This design was run with modified .lib files in place of the original ASAP7 PDK's. Gate delays, capacitances and power were changed (see the excerpt below), so these are not the results of the original ASAP7. The PDK's .lef, .gds and wire RC files are unchanged.

[src/rtl/nn_pkg.sv]
// Shared neural-net definitions: ternary code points, neuron FSM states and the
// 7-bit saturating clamp used by the accumulating neurons.
package nn_pkg;

    localparam logic [1:0] TERN_POS  = 2'b01;
    localparam logic [1:0] TERN_NEG  = 2'b11;
    localparam logic [1:0] TERN_ZERO = 2'b00;

    typedef enum logic [1:0] {
        IDLE  = 2'd0,
        ACCUM = 2'd1,
        BIAS  = 2'd2,
        DONE  = 2'd3
    } state_t;

    // Clamp an 8-bit signed sum into the 7-bit signed range [-64, +63].
    function automatic logic signed [6:0] sat7(input logic signed [7:0] s);
        logic signed [6:0] r;
        if (s > 8'sd63)
            r = 7'sd63;
        else if (s < -8'sd64)
            r = -7'sd64;
        else
            r = s[6:0];
        return r;
    endfunction

endpackage

[src/rtl/ternary_mult.sv]
// Combinational ternary multiplier: act x wgt -> ternary product code.
// The illegal code 2'b10 is treated as zero on either operand.
module ternary_mult
    import nn_pkg::*;
(
    input  logic [1:0] act,
    input  logic [1:0] wgt,
    output logic [1:0] prod
);

    logic act_nz;
    logic wgt_nz;

    assign act_nz = (act == TERN_POS) || (act == TERN_NEG);
    assign wgt_nz = (wgt == TERN_POS) || (wgt == TERN_NEG);

    always_comb begin
        prod = TERN_ZERO;
        if (act_nz && wgt_nz)
            prod = ((act == TERN_NEG) ^ (wgt == TERN_NEG)) ? TERN_NEG : TERN_POS;
    end

endmodule

[src/rtl/ternary_neuron_acc.sv]
// Serial ternary neuron: accumulates N_INPUTS act*wgt products with per-step
// saturation, adds a latched bias and presents the 7-bit pre-activation value.
module ternary_neuron_acc
    import nn_pkg::*;
#(
    parameter int N_INPUTS = 8,
    parameter int ACC_W    = 7,
    parameter int CNT_W    = 6
) (
    input  logic                    clk,
    input  logic                    rst_n,
    input  logic                    start,
    input  logic signed [ACC_W-1:0] bias,
    input  logic                    in_valid,
    output logic                    in_ready,
    input  logic [1:0]              act,
    input  logic [1:0]              wgt,
    output logic                    out_valid,
    input  logic                    out_ready,
    output logic signed [ACC_W-1:0] out_val,
    output logic                    busy
);

    state_t                  state_reg, state_next;
    logic signed [ACC_W-1:0] acc_reg, acc_next;
    logic signed [ACC_W-1:0] bias_q_reg, bias_q_next;
    logic [CNT_W-1:0]        cnt_reg, cnt_next;

    logic [1:0]              prod;
    logic signed [ACC_W:0]   prod_ext;
    logic signed [ACC_W:0]   beat_sum;
    logic signed [ACC_W:0]   bias_sum;
    logic                    beat;
    logic                    last_beat;

    ternary_mult u_mult (
        .act  (act),
        .wgt  (wgt),
        .prod (prod)
    );

    always_comb begin
        prod_ext = '0;
        if (prod == TERN_POS)
            prod_ext = {{ACC_W{1'b0}}, 1'b1};
        else if (prod == TERN_NEG)
            prod_ext = '1;
    end

    // Sums are formed one bit wider than the accumulator so overflow is visible to the clamp.
    assign beat_sum  = $signed({acc_reg[ACC_W-1], acc_reg}) + prod_ext;
    assign bias_sum  = $signed({acc_reg[ACC_W-1], acc_reg})
                     + $signed({bias_q_reg[ACC_W-1], bias_q_reg});
    assign beat      = in_valid && (state_reg == ACCUM);
    assign last_beat = (cnt_reg == CNT_W'(N_INPUTS - 1));

    always_comb begin
        state_next  = state_reg;
        acc_next    = acc_reg;
        cnt_next    = cnt_reg;
        bias_q_next = bias_q_reg;
        unique case (state_reg)
            IDLE: begin
                if (start) begin
                    acc_next    = '0;
                    cnt_next    = '0;
                    bias_q_next = bias;
                    state_next  = ACCUM;
                end
            end
            ACCUM: begin
                if (beat) begin
                    acc_next = sat7(beat_sum);
                    cnt_next = cnt_reg + 1'b1;
                    if (last_beat)
                        state_next = BIAS;
                end
            end
            BIAS: begin
                acc_next   = sat7(bias_sum);
                state_next = DONE;
            end
            DONE: begin
                if (out_ready)
                    state_next = IDLE;
            end
            default: state_next = IDLE;
        endcase
    end

    always_ff @(posedge clk or negedge rst_n) begin
        if (!rst_n) begin
            state_reg  <= IDLE;
            acc_reg    <= '0;
            cnt_reg    <= '0;
            bias_q_reg <= '0;
        end else begin
            state_reg  <= state_next;
            acc_reg    <= acc_next;
            cnt_reg    <= cnt_next;
            bias_q_reg <= bias_q_next;
        end
    end

    assign in_ready  = (state_reg == ACCUM);
    assign out_valid = (state_reg == DONE);
    assign busy      = (state_reg != IDLE);
    assign out_val   = acc_reg;

endmodule

[config.mk]
export PLATFORM = asap7
export DESIGN_NAME = ternary_neuron_acc
export DESIGN_NICKNAME = d
export VERILOG_FILES = /design/src/rtl/nn_pkg.sv /design/src/rtl/ternary_mult.sv /design/src/rtl/ternary_neuron_acc.sv
export SDC_FILE = /design/constraint.sdc
export NUM_CORES = 1
export LEC_CHECK = 0
export BUFFER_PORTS_ARGS = -buffer_cell BUFx2_ASAP7_75t_R
export CAP_MARGIN = 10
export CORE_MARGIN = 1.2
export CORE_UTILIZATION = 54
export CORNER = TC
export CTS_BUF_LIST = BUFx4_ASAP7_75t_R BUFx8_ASAP7_75t_R
export DETAILED_ROUTE_END_ITERATION = 12
export GPL_TIMING_DRIVEN = 0
export HOLD_SLACK_MARGIN = 6.0
export MAX_ROUTING_LAYER = M5
export PLACE_DENSITY = 0.79
export SYNTH_ARGS = -nofsm -noshare
export SYNTH_HDL_FRONTEND = slang
export SYNTH_HIERARCHICAL = 1
export SYNTH_MINIMUM_KEEP_SIZE = 0
export SYNTH_SLANG_ARGS = --single-unit
export TC_NLDM_LIB_FILES = /design/modified/asap7sc7p5t_AO_RVT_TT_nldm_211120.lib /design/modified/asap7sc7p5t_INVBUF_RVT_TT_nldm_220122.lib /design/modified/asap7sc7p5t_OA_RVT_TT_nldm_211120.lib /design/modified/asap7sc7p5t_SIMPLE_RVT_TT_nldm_211120.lib /design/modified/asap7sc7p5t_SEQ_RVT_TT_nldm_220123.lib
[constraint.sdc]
# times in ps, capacitances in fF
create_clock -name clk -period 540 [get_ports clk]
set_input_delay 0 -clock clk [delete_from_list [all_inputs] [get_ports clk]]
set_output_delay 0 -clock clk [all_outputs]
set_load 5 [all_outputs]
[asap7_excerpts/config.mk]
# From asap7/config.mk (excerpt)
# The design's config.mk overrides what is set with ?=.
export DONT_USE_CELLS          = *x1p*_ASAP7* *xp*_ASAP7*
export DONT_USE_CELLS          += SDF* ICG*
export PLACE_DENSITY ?= 0.60
export MIN_ROUTING_LAYER       ?= M2
export MIN_CLK_ROUTING_LAYER   ?= M4
export MAX_ROUTING_LAYER       ?= M7
[asap7_excerpts/tech.lef]
# From asap7/lef/asap7_tech_1x_201209.lef (excerpt)
LAYER M1
  TYPE ROUTING ;
  DIRECTION VERTICAL ;
  PITCH 0.036 ;
  WIDTH 0.018 ;
END M1
LAYER M2
  TYPE ROUTING ;
  DIRECTION HORIZONTAL ;
  WIDTH 0.018 ;
  PITCH 0.045 0.036 ;
END M2
LAYER M3
  TYPE ROUTING ;
  DIRECTION VERTICAL ;
  PITCH 0.036 ;
  WIDTH 0.018 ;
END M3
LAYER M4
  TYPE ROUTING ;
  DIRECTION HORIZONTAL ;
  PITCH 0.048 ;
  WIDTH 0.024 ;
END M4
LAYER M5
  TYPE ROUTING ;
  DIRECTION VERTICAL ;
  PITCH 0.048 ;
  WIDTH 0.024 ;
END M5
LAYER M6
  TYPE ROUTING ;
  DIRECTION HORIZONTAL ;
  PITCH 0.064 ;
  WIDTH 0.032 ;
END M6
LAYER M7
  TYPE ROUTING ;
  DIRECTION VERTICAL ;
  PITCH 0.064 ;
  WIDTH 0.032 ;
  TYPE ROUTING ;
  DIRECTION VERTICAL ;
END M7
# From asap7/lef/asap7sc7p5t_28_R_1x_220121a.lef (excerpt)
SITE asap7sc7p5t
  CLASS CORE ;
  SIZE 0.054 BY 0.270 ;
END asap7sc7p5t
[asap7_excerpts/setRC.tcl]
# From asap7/setRC.tcl (excerpt)
# kohm/um and fF/um, for estimates until the routed wires are extracted.
set_layer_rc -layer M2 -resistance 4.62311E-02 -capacitance 1.84542E-01
set_layer_rc -layer M3 -resistance 3.63251E-02 -capacitance 1.53955E-01
set_layer_rc -layer M4 -resistance 2.03083E-02 -capacitance 1.89434E-01
set_layer_rc -layer M5 -resistance 1.93005E-02 -capacitance 1.71593E-01
set_layer_rc -layer M6 -resistance 1.18619E-02 -capacitance 1.76146E-01
set_layer_rc -layer M7 -resistance 1.25311E-02 -capacitance 1.47030E-01
set_wire_rc -signal -resistance 3.23151E-02 -capacitance 1.73323E-01
set_wire_rc -clock -resistance 5.13971E-02 -capacitance 1.44549E-01
[asap7_excerpts/modified/cells.lib]
/* Modified .lib (not the original ASAP7 values) */
/* Excerpt of the modified library that the flow read. Cells: for some kinds of gate, the type with
   the most instances after synthesis of the first run. Some cells of the worst setup path after
   synthesis of the first run are included. Some of that path's arcs have their delay table, with
   only the index points near the path's slews and loads. Where several tables fit an arc's edges,
   the slowest sets its delay; tables that set no delay on this path are left out. Further tables
   are examples, with their first few index points only. Units and nominal conditions, the same in
   each file, are given once. Everything else is left out. */
/* /design/modified/asap7sc7p5t_AO_RVT_TT_nldm_211120.lib (modified) */
library (asap7sc7p5t_AO_RVT_TT_nldm_211120) {
  delay_model : table_lookup;
  capacitive_load_unit (1,ff);
  leakage_power_unit : "1pW";
  time_unit : "1ps";
  voltage_unit : "1V";
  nom_voltage : 0.7;
  lu_table_template (delay_template_7x7_x1) {
    variable_1 : input_net_transition;
    variable_2 : total_output_net_capacitance;
  }
  power_lut_template (power_template_7x7_x1) {
    variable_1 : input_transition_time;
    variable_2 : total_output_net_capacitance;
  }
  cell (AO21x1_ASAP7_75t_R) {
    area : 0.08748;
    leakage_power () {
      value : 135.893;
    }
    pin (Y) {
      direction : output;
      function : "(A1 * A2) + (B)";
      timing () {
        related_pin : "A1";
        timing_sense : positive_unate;
        timing_type : combinational;
        cell_rise (delay_template_7x7_x1) {
          index_1 ("5, 10, 20");
          index_2 ("0.72, 1.44");
          values ( \
            "16.3236, 19.5276", \
            "17.4083, 20.6107", \
            "19.4007, 22.6064" \
          );
        }
      }
      internal_power () {
        related_pin : "B";
        when : "(!A1 * !A2)";
        rise_power (power_template_7x7_x1) {
          index_1 ("5, 10, 20");
          index_2 ("0.72, 1.44, 2.88");
          values ( \
            "0.160704, 0.16715, 0.172428", \
            "0.15409, 0.160172, 0.165643", \
            "0.147609, 0.152735, 0.159639" \
          );
        }
      }
    }
    pin (A1) {
      direction : input;
      capacitance : 0.478181;
    }
    pin (A2) {
      direction : input;
      capacitance : 0.490217;
    }
    pin (B) {
      direction : input;
      capacitance : 0.490834;
    }
  }
}
/* /design/modified/asap7sc7p5t_INVBUF_RVT_TT_nldm_220122.lib (modified) */
library (asap7sc7p5t_INVBUF_RVT_TT_nldm_211120) {
  lu_table_template (delay_template_7x7_x1) {
    variable_1 : input_net_transition;
    variable_2 : total_output_net_capacitance;
  }
  cell (BUFx2_ASAP7_75t_R) {
    area : 0.0729;
    leakage_power () {
      value : 118.691;
    }
    pin (Y) {
      direction : output;
      function : "A";
      timing () {
        related_pin : "A";
        timing_sense : positive_unate;
        timing_type : combinational;
        cell_rise (delay_template_7x7_x1) {
          index_1 ("5, 10, 20");
          index_2 ("1.44, 2.88");
          values ( \
            "19.8814, 23.7739", \
            "21.9683, 25.779", \
            "25.7609, 29.5974" \
          );
        }
      }
    }
    pin (A) {
      direction : input;
      capacitance : 0.347281;
    }
  }
  cell (INVx1_ASAP7_75t_R) {
    area : 0.04374;
    leakage_power () {
      value : 45.0197;
    }
    pin (Y) {
      direction : output;
      function : "!A";
      timing () {
        related_pin : "A";
        timing_sense : negative_unate;
        timing_type : combinational;
        cell_rise (delay_template_7x7_x1) {
          index_1 ("40, 80, 160");
          index_2 ("5.76, 11.52");
          values ( \
            "71.1322, 111.273", \
            "96.6889, 138.757", \
            "133.092, 188.858" \
          );
        }
      }
    }
    pin (A) {
      direction : input;
      capacitance : 0.570334;
    }
  }
}
/* /design/modified/asap7sc7p5t_OA_RVT_TT_nldm_211120.lib (modified) */
library (asap7sc7p5t_OA_RVT_TT_nldm_211120) {
  lu_table_template (delay_template_7x7_x1) {
    variable_1 : input_net_transition;
    variable_2 : total_output_net_capacitance;
  }
  cell (OA211x2_ASAP7_75t_R) {
    area : 0.11664;
    pin (Y) {
      direction : output;
      function : "(A1 * B * C) + (A2 * B * C)";
      timing () {
        related_pin : "A1";
        timing_sense : positive_unate;
        timing_type : combinational;
        cell_fall (delay_template_7x7_x1) {
          index_1 ("40, 80");
          index_2 ("1.44, 2.88");
          values ( \
            "55.093, 60.438", \
            "66.3032, 71.9531" \
          );
        }
      }
    }
    pin (A1) {
      direction : input;
      capacitance : 0.380712;
    }
    pin (A2) {
      direction : input;
      capacitance : 0.403188;
    }
    pin (B) {
      direction : input;
      capacitance : 0.307173;
    }
    pin (C) {
      direction : input;
      capacitance : 0.315474;
    }
  }
  cell (OA21x2_ASAP7_75t_R) {
    area : 0.10206;
    leakage_power () {
      value : 131.588;
    }
    pin (Y) {
      direction : output;
      function : "(A1 * B) + (A2 * B)";
    }
    pin (A1) {
      direction : input;
      capacitance : 0.432654;
    }
    pin (A2) {
      direction : input;
      capacitance : 0.456215;
    }
    pin (B) {
      direction : input;
      capacitance : 0.44667;
    }
  }
}
/* /design/modified/asap7sc7p5t_SIMPLE_RVT_TT_nldm_211120.lib (modified) */
library (asap7sc7p5t_SIMPLE_RVT_TT_nldm_211120) {
  lu_table_template (delay_template_7x7_x1) {
    variable_1 : input_net_transition;
    variable_2 : total_output_net_capacitance;
  }
  power_lut_template (power_template_7x7_x1) {
    variable_1 : input_transition_time;
    variable_2 : total_output_net_capacitance;
  }
  cell (AND2x2_ASAP7_75t_R) {
    area : 0.08748;
    leakage_power () {
      value : 155.777;
    }
    pin (Y) {
      direction : output;
      function : "(A * B)";
    }
    pin (A) {
      direction : input;
      capacitance : 0.396327;
    }
    pin (B) {
      direction : input;
      capacitance : 0.431584;
    }
  }
  cell (AND3x1_ASAP7_75t_R) {
    area : 0.08748;
    pin (Y) {
      direction : output;
      function : "(A * B * C)";
      timing () {
        related_pin : "B";
        timing_sense : positive_unate;
        timing_type : combinational;
        cell_fall (delay_template_7x7_x1) {
          index_1 ("20, 40");
          index_2 ("0.72, 1.44, 2.88");
          values ( \
            "22.1293, 25.1311, 30.6135", \
            "27.8507, 30.9628, 36.569" \
          );
        }
      }
    }
    pin (A) {
      direction : input;
      capacitance : 0.483599;
    }
    pin (B) {
      direction : input;
      capacitance : 0.453472;
    }
    pin (C) {
      direction : input;
      capacitance : 0.452878;
    }
  }
  cell (FAx1_ASAP7_75t_R) {
    area : 0.20412;
    leakage_power () {
      value : 133.679;
    }
    pin (CON) {
      direction : output;
      function : "(!A * !B) + (!A * !CI) + (!B * !CI)";
      timing () {
        related_pin : "CI";
        timing_sense : negative_unate;
        timing_type : combinational;
        when : "(!A * B)";
        cell_rise (delay_template_7x7_x1) {
          index_1 ("5, 10, 20");
          index_2 ("2.88, 5.76, 11.52");
          values ( \
            "39.7157, 64.8276, 114.877", \
            "41.412, 66.7595, 116.833", \
            "44.8414, 70.1442, 120.199" \
          );
        }
      }
    }
    pin (SN) {
      direction : output;
      function : "(A * B * !CI) + (A * !B * CI) + (!A * B * CI) + (!A * !B * !CI)";
    }
    pin (A) {
      direction : input;
      capacitance : 1.64426;
    }
    pin (B) {
      direction : input;
      capacitance : 1.79704;
    }
    pin (CI) {
      direction : input;
      capacitance : 1.34501;
    }
  }
  cell (NAND2x1_ASAP7_75t_R) {
    area : 0.08748;
    leakage_power () {
      value : 92.1479;
    }
    pin (Y) {
      direction : output;
      function : "(!A) + (!B)";
      timing () {
        related_pin : "A";
        timing_sense : negative_unate;
        timing_type : combinational;
        cell_rise (delay_template_7x7_x1) {
          index_1 ("5, 10, 20");
          index_2 ("0.72, 1.44, 2.88");
          values ( \
            "14.7355, 18.9446, 27.1544", \
            "17.1713, 21.5187, 29.701", \
            "22.366, 26.6314, 34.9151" \
          );
        }
      }
      internal_power () {
        related_pin : "B";
        rise_power (power_template_7x7_x1) {
          index_1 ("5, 10, 20");
          index_2 ("0.72, 1.44, 2.88");
          values ( \
            "0.285026, 0.296364, 0.305547", \
            "0.273812, 0.282696, 0.292971", \
            "0.26272, 0.269479, 0.279717" \
          );
        }
      }
    }
    pin (A) {
      direction : input;
      capacitance : 0.901067;
    }
    pin (B) {
      direction : input;
      capacitance : 0.901201;
    }
  }
  cell (NOR2x1_ASAP7_75t_R) {
    area : 0.08748;
    leakage_power () {
      value : 58.2646;
    }
    pin (Y) {
      direction : output;
      function : "(!A * !B)";
      timing () {
        related_pin : "A";
        timing_sense : negative_unate;
        timing_type : combinational;
        cell_rise (delay_template_7x7_x1) {
          index_1 ("5, 10, 20");
          index_2 ("0.72, 1.44, 2.88");
          values ( \
            "13.4844, 17.5607, 25.5911", \
            "15.669, 19.7775, 27.8496", \
            "19.1375, 23.7092, 31.8246" \
          );
        }
      }
    }
    pin (A) {
      direction : input;
      capacitance : 0.670911;
    }
    pin (B) {
      direction : input;
      capacitance : 0.681511;
    }
  }
  cell (OR3x1_ASAP7_75t_R) {
    area : 0.08748;
    leakage_power () {
      value : 80.0171;
    }
    pin (Y) {
      direction : output;
      function : "(A) + (B) + (C)";
      timing () {
        related_pin : "B";
        timing_sense : positive_unate;
        timing_type : combinational;
        cell_fall (delay_template_7x7_x1) {
          index_1 ("5, 10");
          index_2 ("0.72, 1.44");
          values ( \
            "31.5447, 35.6836", \
            "32.8562, 36.9796" \
          );
        }
      }
    }
    pin (A) {
      direction : input;
      capacitance : 0.532358;
    }
    pin (B) {
      direction : input;
      capacitance : 0.497756;
    }
    pin (C) {
      direction : input;
      capacitance : 0.498013;
    }
  }
  cell (TIEHIx1_ASAP7_75t_R) {
    area : 0.04374;
    leakage_power () {
      value : 0.57871;
    }
    pin (H) {
      direction : output;
      function : "1";
    }
  }
  cell (XNOR2x2_ASAP7_75t_R) {
    area : 0.16038;
    leakage_power () {
      value : 224.71;
    }
    pin (Y) {
      direction : output;
      function : "(A * B) + (!A * !B)";
      timing () {
        related_pin : "A";
        timing_sense : positive_unate;
        timing_type : combinational;
        when : "B";
        cell_rise (delay_template_7x7_x1) {
          index_1 ("5, 10, 20");
          index_2 ("1.44, 2.88");
          values ( \
            "35.5271, 41.5228", \
            "37.4003, 43.3952", \
            "41.0476, 47.0227" \
          );
        }
      }
    }
    pin (A) {
      direction : input;
      capacitance : 0.632226;
    }
    pin (B) {
      direction : input;
      capacitance : 0.611226;
    }
  }
}
/* /design/modified/asap7sc7p5t_SEQ_RVT_TT_nldm_220123.lib (modified) */
library (asap7sc7p5t_SEQ_RVT_TT_nldm_220123) {
  lu_table_template (delay_template_7x7) {
    variable_1 : input_net_transition;
    variable_2 : total_output_net_capacitance;
  }
  power_lut_template (passive_power_template_7x1) {
    variable_1 : input_transition_time;
  }
  cell (DFFASRHQNx1_ASAP7_75t_R) {
    area : 0.37908;
    leakage_power () {
      value : 346.266;
    }
    pin (QN) {
      direction : output;
      function : "IQN";
      timing () {
        related_pin : "CLK";
        timing_sense : non_unate;
        timing_type : rising_edge;
        cell_fall (delay_template_7x7) {
          index_1 ("5, 10");
          index_2 ("1.44, 2.88, 5.76");
          values ( \
            "69.1783, 79.9872, 95.9679", \
            "71.2309, 82.045, 98.0257" \
          );
        }
      }
    }
    pin (CLK) {
      direction : input;
      capacitance : 0.384206;
      internal_power () {
        when : "(!D * !RESETN * !SETN * !QN)";
        rise_power (passive_power_template_7x1) {
          index_1 ("5, 10");
          values ( \
            "0.368479, 0.364469" \
          );
        }
      }
    }
    pin (D) {
      direction : input;
      capacitance : 0.466194;
    }
    pin (RESETN) {
      direction : input;
      capacitance : 0.614026;
    }
    pin (SETN) {
      direction : input;
      capacitance : 0.895944;
    }
    ff (IQN,IQNN) {
      clear : "!SETN";
      clocked_on : "CLK";
      next_state : "!D";
      preset : "!RESETN";
    }
  }
}
The following results are with the modified .lib, not the original.
* Word-level counts from Yosys, hierarchy flattened
Index checks and enable logic that the tools add are counted.
** Operators by class
- Add/sub/neg operators :: 3
- $lt $le $gt $ge :: 4
- Eq/ne operators :: 14
- Mux-type cells :: 19
- Bitwise logic cells :: 1
- Reduce and logical (&&, ||, !) cells :: 12
** Operators with widths (number)
- $mux 7 :: 6
- $pmux 7 s3 :: 1
- $gt 8x7->1 const B :: 2
- $lt 8x7->1 const B :: 2
- $mux 8 :: 2
- $mux 2 :: 6
- $mux 6 :: 2
- $pmux 6 s2 :: 1
- $eq 2x2->1 const B :: 5
- $add 7x7->8 :: 1
- $add 7x8->8 :: 1
- $eq 2x1->1 const B :: 4
- $pmux 2 s4 :: 1
- $add 6x1->6 const B :: 1
- $eq 6x3->1 const B :: 1
- $ne 2x1->1 const B :: 3
- $reduce_and 3->1 :: 2
- $reduce_and 4->1 :: 1
- $reduce_bool 2->1 :: 2
- $reduce_bool 3->1 :: 1
- $logic_and 1x1->1 :: 2
- $logic_not 2->1 :: 1
- $logic_or 1x1->1 :: 2
- $ne 2x2->1 const B :: 1
- other kinds (2) :: 2
** Word-level totals
- Register bits :: 22
- Output and inout bits :: 10
- Word-level logic and storage cells :: 57

* Longest topological paths before layout
Gate-level depths: netlist of the first run.
- Depth after elaboration :: 13
- Mapped depth :: 13
- Depth with buffers taken out :: 13

* Modules after synthesis
Netlist of the first run, hierarchy kept.
** Modules (own cells, without submodules)
- ternary_neuron_acc :: instances 1, cells an instance 190, area each 25.428 um^2
- ternary_mult :: instances 1, cells an instance 3, area each 0.408 um^2

* Least setup slack after synthesis of the first run
Ideal clock, no wire load.
- Path type :: reg2reg
- Start point :: reg acc_reg[1], in the netlist out_val[1]
- End point :: reg acc_reg[4], in the netlist out_val[4]
- Library setup time :: 10.3 ps
- Data arrival time :: 598.6 ps
- Required time :: 529.7 ps
- Path slack :: -68.9 ps
- Stages on the path, launching flop included :: 12
- Buffers on the path :: 0
- Cells stage by stage :: DFFASRHQNx1 -> INVx1 -> FAx1 -> MAJx2 -> MAJx2 -> MAJx2 -> MAJx2 -> FAx1 -> OA211x2 -> AND3x1 -> OR3x1 -> OA21x2
** On the way
- Cells in the longest elaborated chain, start to end :: 6
** RTL lines
- from (decl) :: RTL line ternary_neuron_acc.sv:25 : logic signed [ACC_W-1:0] acc_reg, acc_next;
- from (signal assigned) :: RTL line ternary_neuron_acc.sv:99 : acc_reg <= acc_next;
- $add 7x8->8 :: RTL line ternary_neuron_acc.sv:51 : assign beat_sum = $signed({acc_reg[ACC_W-1], acc_reg}) + prod_ext;
- $lt 8x7->1 :: RTL line nn_pkg.sv:21 : else if (s < -8'sd64)
- $mux 7 :: RTL line nn_pkg.sv:21
- $mux 7 :: RTL line nn_pkg.sv:19 : if (s > 8'sd63)
- $mux 7 :: RTL line ternary_neuron_acc.sv:72 : if (beat) begin
- $pmux 7 s3 (*) :: RTL line ternary_neuron_acc.sv:62 : unique case (state_reg)
Mark *: on every way between the ends. The rest lies on a longest branch, timed or not. The select of a mux whose other input is x is not followed.
A chain may end at the register's enable or synchronous reset.

* Worst setup path in the final report of the first run
- Start point :: reg acc_reg[0], in the netlist out_val[0]
- End point :: reg acc_reg[0], in the netlist out_val[0]
Same word-level chain as after synthesis.

* The excerpt's cells in the synthesized netlist of the first run
** Instances and area
- DFFASRHQNx1 :: number 22, total area 8.340 um^2
- AO21x1 :: number 21, total area 1.837 um^2
- INVx1 :: number 19, total area 0.831 um^2
- NAND2x1 :: number 17, total area 1.487 um^2
- OA21x2 :: number 13, total area 1.327 um^2
- NOR2x1 :: number 11, total area 0.962 um^2
- AND2x2 :: number 9, total area 0.787 um^2
- BUFx2 :: number 7, total area 0.510 um^2
- FAx1 :: number 6, total area 1.225 um^2
- XNOR2x2 :: number 6, total area 0.962 um^2
- AND3x1 :: number 6, total area 0.525 um^2
- OR3x1 :: number 5, total area 0.437 um^2
- OA211x2 :: number 2, total area 0.233 um^2
- TIEHIx1 :: number 1, total area 0.044 um^2
- types not in the excerpt (28) :: number 48, total area 6.328 um^2
- total :: number 193, total area 25.836 um^2

* Slew, load and delay along the worst setup path after synthesis of the first run
Ideal clock, no wire load.
** Start of the path
- Path type :: reg2reg
- Launch clock arrival :: 0.0 ps
** Arc by arc
- DFFASRHQNx1 :: arc CLK -> QN, edges rise -> fall, slew at the input 0.0 ps, output load 3.08 fF, cell delay 79.1 ps
- INVx1 :: arc A -> Y, edges fall -> rise, slew at the input 46.9 ps, output load 6.64 fF, cell delay 81.8 ps
- FAx1 :: arc A -> CON, edges rise -> fall, slew at the input 115.8 ps, output load 2.21 fF, cell delay 49.7 ps
- MAJx2 :: arc C -> Y, edges fall -> fall, slew at the input 61.6 ps, output load 0.86 fF, cell delay 43.9 ps
- MAJx2 :: arc C -> Y, edges fall -> fall, slew at the input 12.9 ps, output load 2.02 fF, cell delay 34.4 ps
- MAJx2 :: arc C -> Y, edges fall -> fall, slew at the input 16.2 ps, output load 0.86 fF, cell delay 32.3 ps
- MAJx2 :: arc C -> Y, edges fall -> fall, slew at the input 11.5 ps, output load 1.35 fF, cell delay 32.1 ps
- FAx1 :: arc CI -> CON, edges fall -> rise, slew at the input 13.8 ps, output load 3.13 fF, cell delay 44.9 ps
- FAx1 :: arc CON -> SN, edges rise -> fall, slew at the input 92.5 ps, output load 2.46 fF, cell delay 44.3 ps
- OA211x2 :: arc A1 -> Y, edges fall -> fall, slew at the input 78.7 ps, output load 2.55 fF, cell delay 70.3 ps
- AND3x1 :: arc B -> Y, edges fall -> fall, slew at the input 26.6 ps, output load 0.50 fF, cell delay 23.1 ps
- OR3x1 :: arc B -> Y, edges fall -> fall, slew at the input 8.1 ps, output load 0.46 fF, cell delay 30.8 ps
- OA21x2 :: arc A2 -> Y, edges fall -> fall, slew at the input 11.7 ps, output load 0.46 fF, cell delay 31.9 ps
** End of the path
- Data arrival time :: 598.6 ps
- Required time :: 529.7 ps
- Path slack :: -68.9 ps

The following results are with the modified .lib, not the original.
==> results.yml, run 1 <==
outcome:
  status: "complete, but fails checks"
  violations: "setup timing"
timing:
  hold_viol_final: 0
  setup_viol: 4
  relSlewSlack_pct: 59.8
  layout_worst_path_cycle_share_pct: 102
  fmax_ghz: 1.82
  skew_ps: 3.02
  period_needed_ps: 550
  report.final.slew_viol_count: 0
  setup_tns_ps: -17.0
  rsz0062_at_grt: "true"
  worst-slew-pin-transition_ps: 129
  timing.final.ws_setup_ps: -9.68
synthesis:
  synth_cells: 193
  syn_area_per_cell_sq_um: 0.134
  syn-cell-area_sq_um: 25.8
  ys_types: 42
  ys_ff_latch: 22
  yosysSeqAreaShare_pct: 32.3
  ys_warn_count: 33
worst_setup_path:
  end_kind: "flop"
  critPathMaxStageDelay_ps: 85
  crit_top_cell: "MAJx2"
  reg2reg_depth: 13
  cp-start-kind: "flop"
  critical_path_class: "reg2reg"
  path_cells: "BUFx6f, NOR2x2, FAx1, MAJx2, MAJx2, MAJx2, MAJx2, FAx1, OA211x2, BUFx6f, OA21x2, AOI221x1, AOI21x1"
  cp_slowest_cell: "FAx1"
  worstPathRequired_ps: 582
  arrival_ps: 592
  path_max_fanout: 4
global_routing:
  grt_max_degree: 23
  globalRoute.totalOverflow: 0
  track_usage_pct: 10.8
  grt_pass1_vias: 2031
  grt_pass1_wl_um: 930
final_layout:
  final_common_cell: "BUFx2"
  fillCellCount: 218
  antennaDiodeCount: 0
  drive_above_1_share_pct: 48.6
  final_cell_area_sq_um: 35.3
  nets: 313
  layout_common_cells: "62 x BUFx2, 22 x DFFASRHQNx1, 22 x TIEHIx1"
  syn_to_final_growth_pct: 36.7
route:
  dr.pass1.iters: 4
  routed_via_density: 6.06
  routed_wl_um: 539
  num_vias: 2060
  wirelength_m2_um: 180
  wl_m4_um: 40
  drtIter0Drc: 60
  wl_per_cell_um: 1.59
  route.detailed.drc: 0
  ant_nets: 0
  dr_wl_m3_um: 301
place:
  dpl_cell_area_sq_um: 30.2
  port_buffers: 25
  dp_hpwl_um: 363
  gp_congestion: 0.558
die:
  core_sq_um: 46.3
  die-area_sq_um: 86.8
  die_h_um: 9.32
  dieWidth_um: 9.32
  start_util_pct: 55.8
  ioPinCount: 26
  num_rows: 25
clock_tree:
  htree_levels: 1
  cts_made_buffers: 3
  clockRootBuffer: "BUFx4"
  clockBufferDepth: 2
  clock_sinks: 22
  clock_latency_ps: 61
  clk_pin_slew_ps: 28
  cts_tree: "built"
power_and_ir_drop:
  p_per_area_mw_per_mm2: 17200
  vdd_ir_drop_max_mv: 4.49
  fin_total_pwr_uw: 609
  leakage_uw: 0.0262
min_path:
  hold_class: "in2reg"
  hold_depth: 4
job:
  max-cap-violations: 0
## worst paths after layout
kind	slack (ps)	start	endpoint
hold / removal	9	in_valid	cnt_reg[4]
setup reg to reg	-10	out_val[0]	out_val[0]
hold reg to reg	71	cnt_reg[5]	cnt_reg[5]
setup / recovery	-10	out_val[0]	out_val[0]
max in group asynchronous	497	rst_n	cnt_reg[5]
min in group asynchronous	16	rst_n	bias_q_reg[1]
## kinds of logic after synthesis
group | share of synthesized area [%]
AND/OR/NAND/NOR | 23.8
AO/OA/AOI/OAI | 22.1
buffers and inverters | 8.63
flip-flops | 32.3
adder cells (fa/ha/maj) | 7.28
XOR/XNOR | 5.70
other | 0.169
## critical path, delay by kind of cell (launching register included)
kind,cells,cell delay (ps)
and+or+nand+nor,1,16
DFF,1,73
AOI/OAI and AO/OA,4,134
adders and majority gates,6,254
buffers and inverters,2,52
## synth_stat cells
master       instances  area [sq um]
INVx5                1         0.102
FAx1                 6          1.22
AOI22x1              1         0.146
AO21x1              21          1.84
AO221x1              2         0.292
BUFx3                1        0.0875
AOI211x1             1         0.175
INVx6                1         0.117
OAI22x1              1         0.146
AO32x1               1         0.117
OAI21x1              5         0.583
BUFx2                7         0.510
AOI21x1              2         0.233
XOR2x2               1         0.160
NAND2x2              2         0.292
TIEHIx1              1        0.0437
OA31x2               1         0.219
XOR2x1               1         0.175
MAJx2                5         0.656
OR4x2                1         0.117
NOR2x1              11         0.962
DFFASRHQNx1         22          8.34
XNOR2x1              1         0.175
BUFx4f               1         0.117
OR3x1                5         0.437
AND2x4               2         0.292
AOI221x1             2         0.408
NAND2x1             17          1.49
BUFx12f              1         0.262
OA211x2              2         0.233
OR2x2                3         0.262
NAND3x1              1         0.160
XNOR2x2              6         0.962
AND3x1               6         0.525
INVx2                1        0.0583
OR4x1                4         0.408
INVx8                1         0.146
AND4x1               3         0.306
INVx1               19         0.831
OA21x2              13          1.33
AND5x1               1         0.117
AND2x2               9         0.787
## area by class of cell
type | count | area [sq um] | share of cell area (%)
multi-input cells | 137 | 15.4 | 43.5
flip-flops and latches | 22 | 8.34 | 23.6
repair buffers | 72 | 6.42 | 18.2
well taps | 50 | 1.46 | 4.13
inverters | 23 | 1.36 | 3.84
plain buffers | 10 | 1.05 | 2.97
tie cells | 22 | 0.962 | 2.73
clock buffers | 3 | 0.306 | 0.867
clock inverters | 1 | 0.0729 | 0.206
## through the flow
| step | instances | worst slack [ps] | hold WS [ps] | util [%] |
|---|---|---|---|---|
| after floorplan | 214 | -27.4 | -25.2 | - |
| after global placement | 289 | -49.6 | 14.9 | 65.2 |
| after detailed placement | 289 | -53.8 | 14.9 | 65.2 |
| after CTS | 338 | -1.70 | 7.25 | 75.6 |
| after global routing | 340 | -30.3 | 10.9 | 76.3 |
| final | 340 | -9.68 | 9.24 | 76.3 |
## where the power goes
part	internal [uW]	total (uW)	switching, uW
logic	275	447	173
clock network	10.2	24.5	14.3
registers	117	137	19.8
total	402	609	207
## repair_timing
action	in CTS	in global routing
hold buffers	31	0
pin swaps	8	8
hold endpoints to repair	33	0
resized for setup	4	1
setup endpoints to repair	6	6
setup buffers	14	2
## routing by layer
| layer | share of wire, % | track usage [%] | vias to the layer above |
|---|---|---|---|
| M5 | 2.8 | 2.28 | 0 |
| M3 | 56 | 19.4 | 102 |
| M2 | 33 | 16.7 | 1131 |
| M4 | 7.4 | 1.21 | 21 |
| M1 | - | - | 806 |
| M6 | 0 | - | 0 |
| M7 | 0 | - | - |
Note: power is estimated with default switching activity, not from simulation.
==> inputs of run 2 (changes only) <==
--- a/config.mk
+++ b/config.mk
@@ -8,14 +8,16 @@
 export BUFFER_PORTS_ARGS = -buffer_cell BUFx2_ASAP7_75t_R
 export CAP_MARGIN = 10
 export CORE_MARGIN = 1.2
-export CORE_UTILIZATION = 54
+export CORE_UTILIZATION = 45
 export CORNER = TC
 export CTS_BUF_LIST = BUFx4_ASAP7_75t_R BUFx8_ASAP7_75t_R
+export CTS_CLUSTER_SIZE = 24
 export DETAILED_ROUTE_END_ITERATION = 12
 export GPL_TIMING_DRIVEN = 0
 export HOLD_SLACK_MARGIN = 6.0
 export MAX_ROUTING_LAYER = M5
-export PLACE_DENSITY = 0.79
+export PLACE_DENSITY = 0.68
+export SLEW_MARGIN = 15
 export SYNTH_ARGS = -nofsm -noshare
 export SYNTH_HDL_FRONTEND = slang
 export SYNTH_HIERARCHICAL = 1
The following results are with the modified .lib, not the original.
==> results.yml, run 2 (same netlist as run 1, synthesis figures left out) <==
clock_tree:
  clockBufferDepth: 2
  cts_made_buffers: 3
  htree_levels: 1
  clockRootBuffer: "BUFx4"
  cts_tree: "built"
  clock_sinks: 22
  clock_latency_ps: 60
  clk_pin_slew_ps: 27
min_path:
  hold_depth: 4
  hold_end: "cnt_reg[4]"
  hold_class: "in2reg"
  hp-start: "in_valid"
power_and_ir_drop:
  swShare_pct: 33.2
  leakage_uw: 0.0258
  power_frac_comb_pct: 73.4
  p_per_area_mw_per_mm2: 17200
  vdd_ir_drop_max_mv: 3.65
  p_seq_share_pct: 22.6
  fin_total_pwr_uw: 606
  share_clk_of_total_power_pct: 4.0
  power.internal_uw: 404
  power_switching_uw: 201
timing:
  fmax_ghz: 1.82
  setup_viol: 2
  skew_ps: 2.77
  worst-slew-pin-transition_ps: 126
  rsz0062_at_grt: "true"
  layout_worst_path_cycle_share_pct: 102
  relSlewSlack_pct: 60.7
  period_needed_ps: 549
  timing.final.ws_setup_ps: -9.38
  report.final.slew_viol_count: 0
  hold_viol_final: 0
global_routing:
  grt.m3_usage_pct: 13.2
  track_usage_pct: 8.19
  globalRoute.totalOverflow: 0
  grt_pass1_wl_um: 817
  grt_use_m4_pct: 2.04
  grt_max_degree: 23
  grt_pass1_vias: 1836
  use_m2_pct: 13.9
  global_route.peak_usage_layer: "M2"
final_layout:
  drive_above_1_share_pct: 47.9
  antennaDiodeCount: 0
  fin_cells: 342
  syn_to_final_growth_pct: 36.2
  final_cell_area_sq_um: 35.2
  finish.utilization_pct: 64.3
  fillCellCount: 308
  final_common_cell: "BUFx2"
  nets: 311
  layout_common_cells: "62 x BUFx2, 22 x DFFASRHQNx1, 22 x TIEHIx1"
route:
  routed_wl_um: 488
  num_vias: 1949
  dr.pass1.iters: 2
  wl_per_cell_um: 1.43
  ant_nets: 0
  route.detailed.drc: 0
  drtIter0Drc: 20
  routed_via_density: 5.70
die:
  core_sq_um: 54.7
  dieWidth_um: 9.98
  die-area_sq_um: 99.5
  start_util_pct: 47.2
  ioPinCount: 26
  num_rows: 27
  die_h_um: 9.98
worst_setup_path:
  r2r-start: "out_val[0]"
  cp-start-kind: "flop"
  end_kind: "flop"
  arrival_ps: 606
  worstPathRequired_ps: 597
  critical_path_class: "reg2reg"
  reg2reg_depth: 14
  path_max_fanout: 4
  reg2reg_setup_slack_ps: -9
  crit_start: "out_val[0]"
  timing.rr.end: "out_val[4]"
place:
  gp_congestion: 0.570
  dp_slack_ps: -50.9
  dp_hpwl_um: 363
  placedCellCount: 293
  dpl_cell_area_sq_um: 30.3
  port_buffers: 25
outcome:
  violations: "setup timing"
  status: "complete, but fails checks"
job:
  max-cap-violations: 0
-- run 2: cell count changes in the layout (fill, tap and decap cells not counted), sizes merged --
cell / delta
BUF: -2
-- run 2: worst max path at each step --
stage / end / cells past startpoint / slack (ps)
detailed placement: out_val[4] / 14 / -51
CTS: out_val[4] / 14 / -12
global placement: out_val[5] / 12 / -49
finish: out_val[4] / 14 / -9
floorplan: out_val[4] / 11 / -27
global route: out_val[4] / 14 / -30
-- run 2: repair_timing --
| item | CTS | global route |
|---|---|---|
| resized for setup | 4 | 1 |
| endpoints found under the setup margin | 6 | 6 |
| endpoints found under the hold margin | 33 | 0 |
| pin swaps | 5 | 6 |
| setup buffers | 11 | 3 |
| hold buffers | 31 | 0 |
-- run 2: routing by layer --
layer / wire, um / up-vias
M5: 13 / 0
M7: 0 / -
M2: 196 / 1068
M3: 245 / 59
M4: 31 / 20
M1: - / 802
M6: 0 / 0
-- run 2: worst max-delay path, stage by stage (launching register included) --
cell	delay, ps
DFFASRHQNx1	73
BUFx6f	30
NOR2x2	17
FAx1	32
MAJx2	41
MAJx2	34
MAJx2	32
MAJx2	32
FAx1	85
BUFx6f	40
AO21x1	20
AO21x1	22
AND2x4	23
OR3x1	31
OA21x2	33
-- run 2: stage by stage --
| stage | hold WS [ps] | TNS, ps |
|---|---|---|
| 6_report | 10.2 | -16.2 |
| 5_1_grt | 10.8 | -108 |
| 4_1_cts | 8.92 | -21.2 |
| 3_5_place_dp | 14.9 | -234 |
| 3_3_place_gp | 14.8 | -230 |
| 2_1_floorplan | -25.2 | -84.8 |
-- run 2: layout make-up --
cell class                      count  area [sq um]  area share [%]
Buffer                             10          1.05            2.98
Clock buffer                        3         0.306           0.870
Clock inverter                      1        0.0729           0.207
Inverter                           23          1.34            3.81
Multi-Input combinational cell    137          15.4            43.8
Sequential cell                    22          8.34            23.7
Tap cell                           54          1.57            4.48
Tie cell                           22         0.962            2.74
Timing Repair Buffer               70          6.12            17.4
-- run 2: power by group through the flow --
stage                     logic, uW  clock network, uW  registers, uW
final                           445               24.1            137
after floorplan                 331                  0            137
after CTS                       437               24.3            137
after detailed placement        368                  0            139
after global placement          368                  0            139
after global routing            464               25.5            139
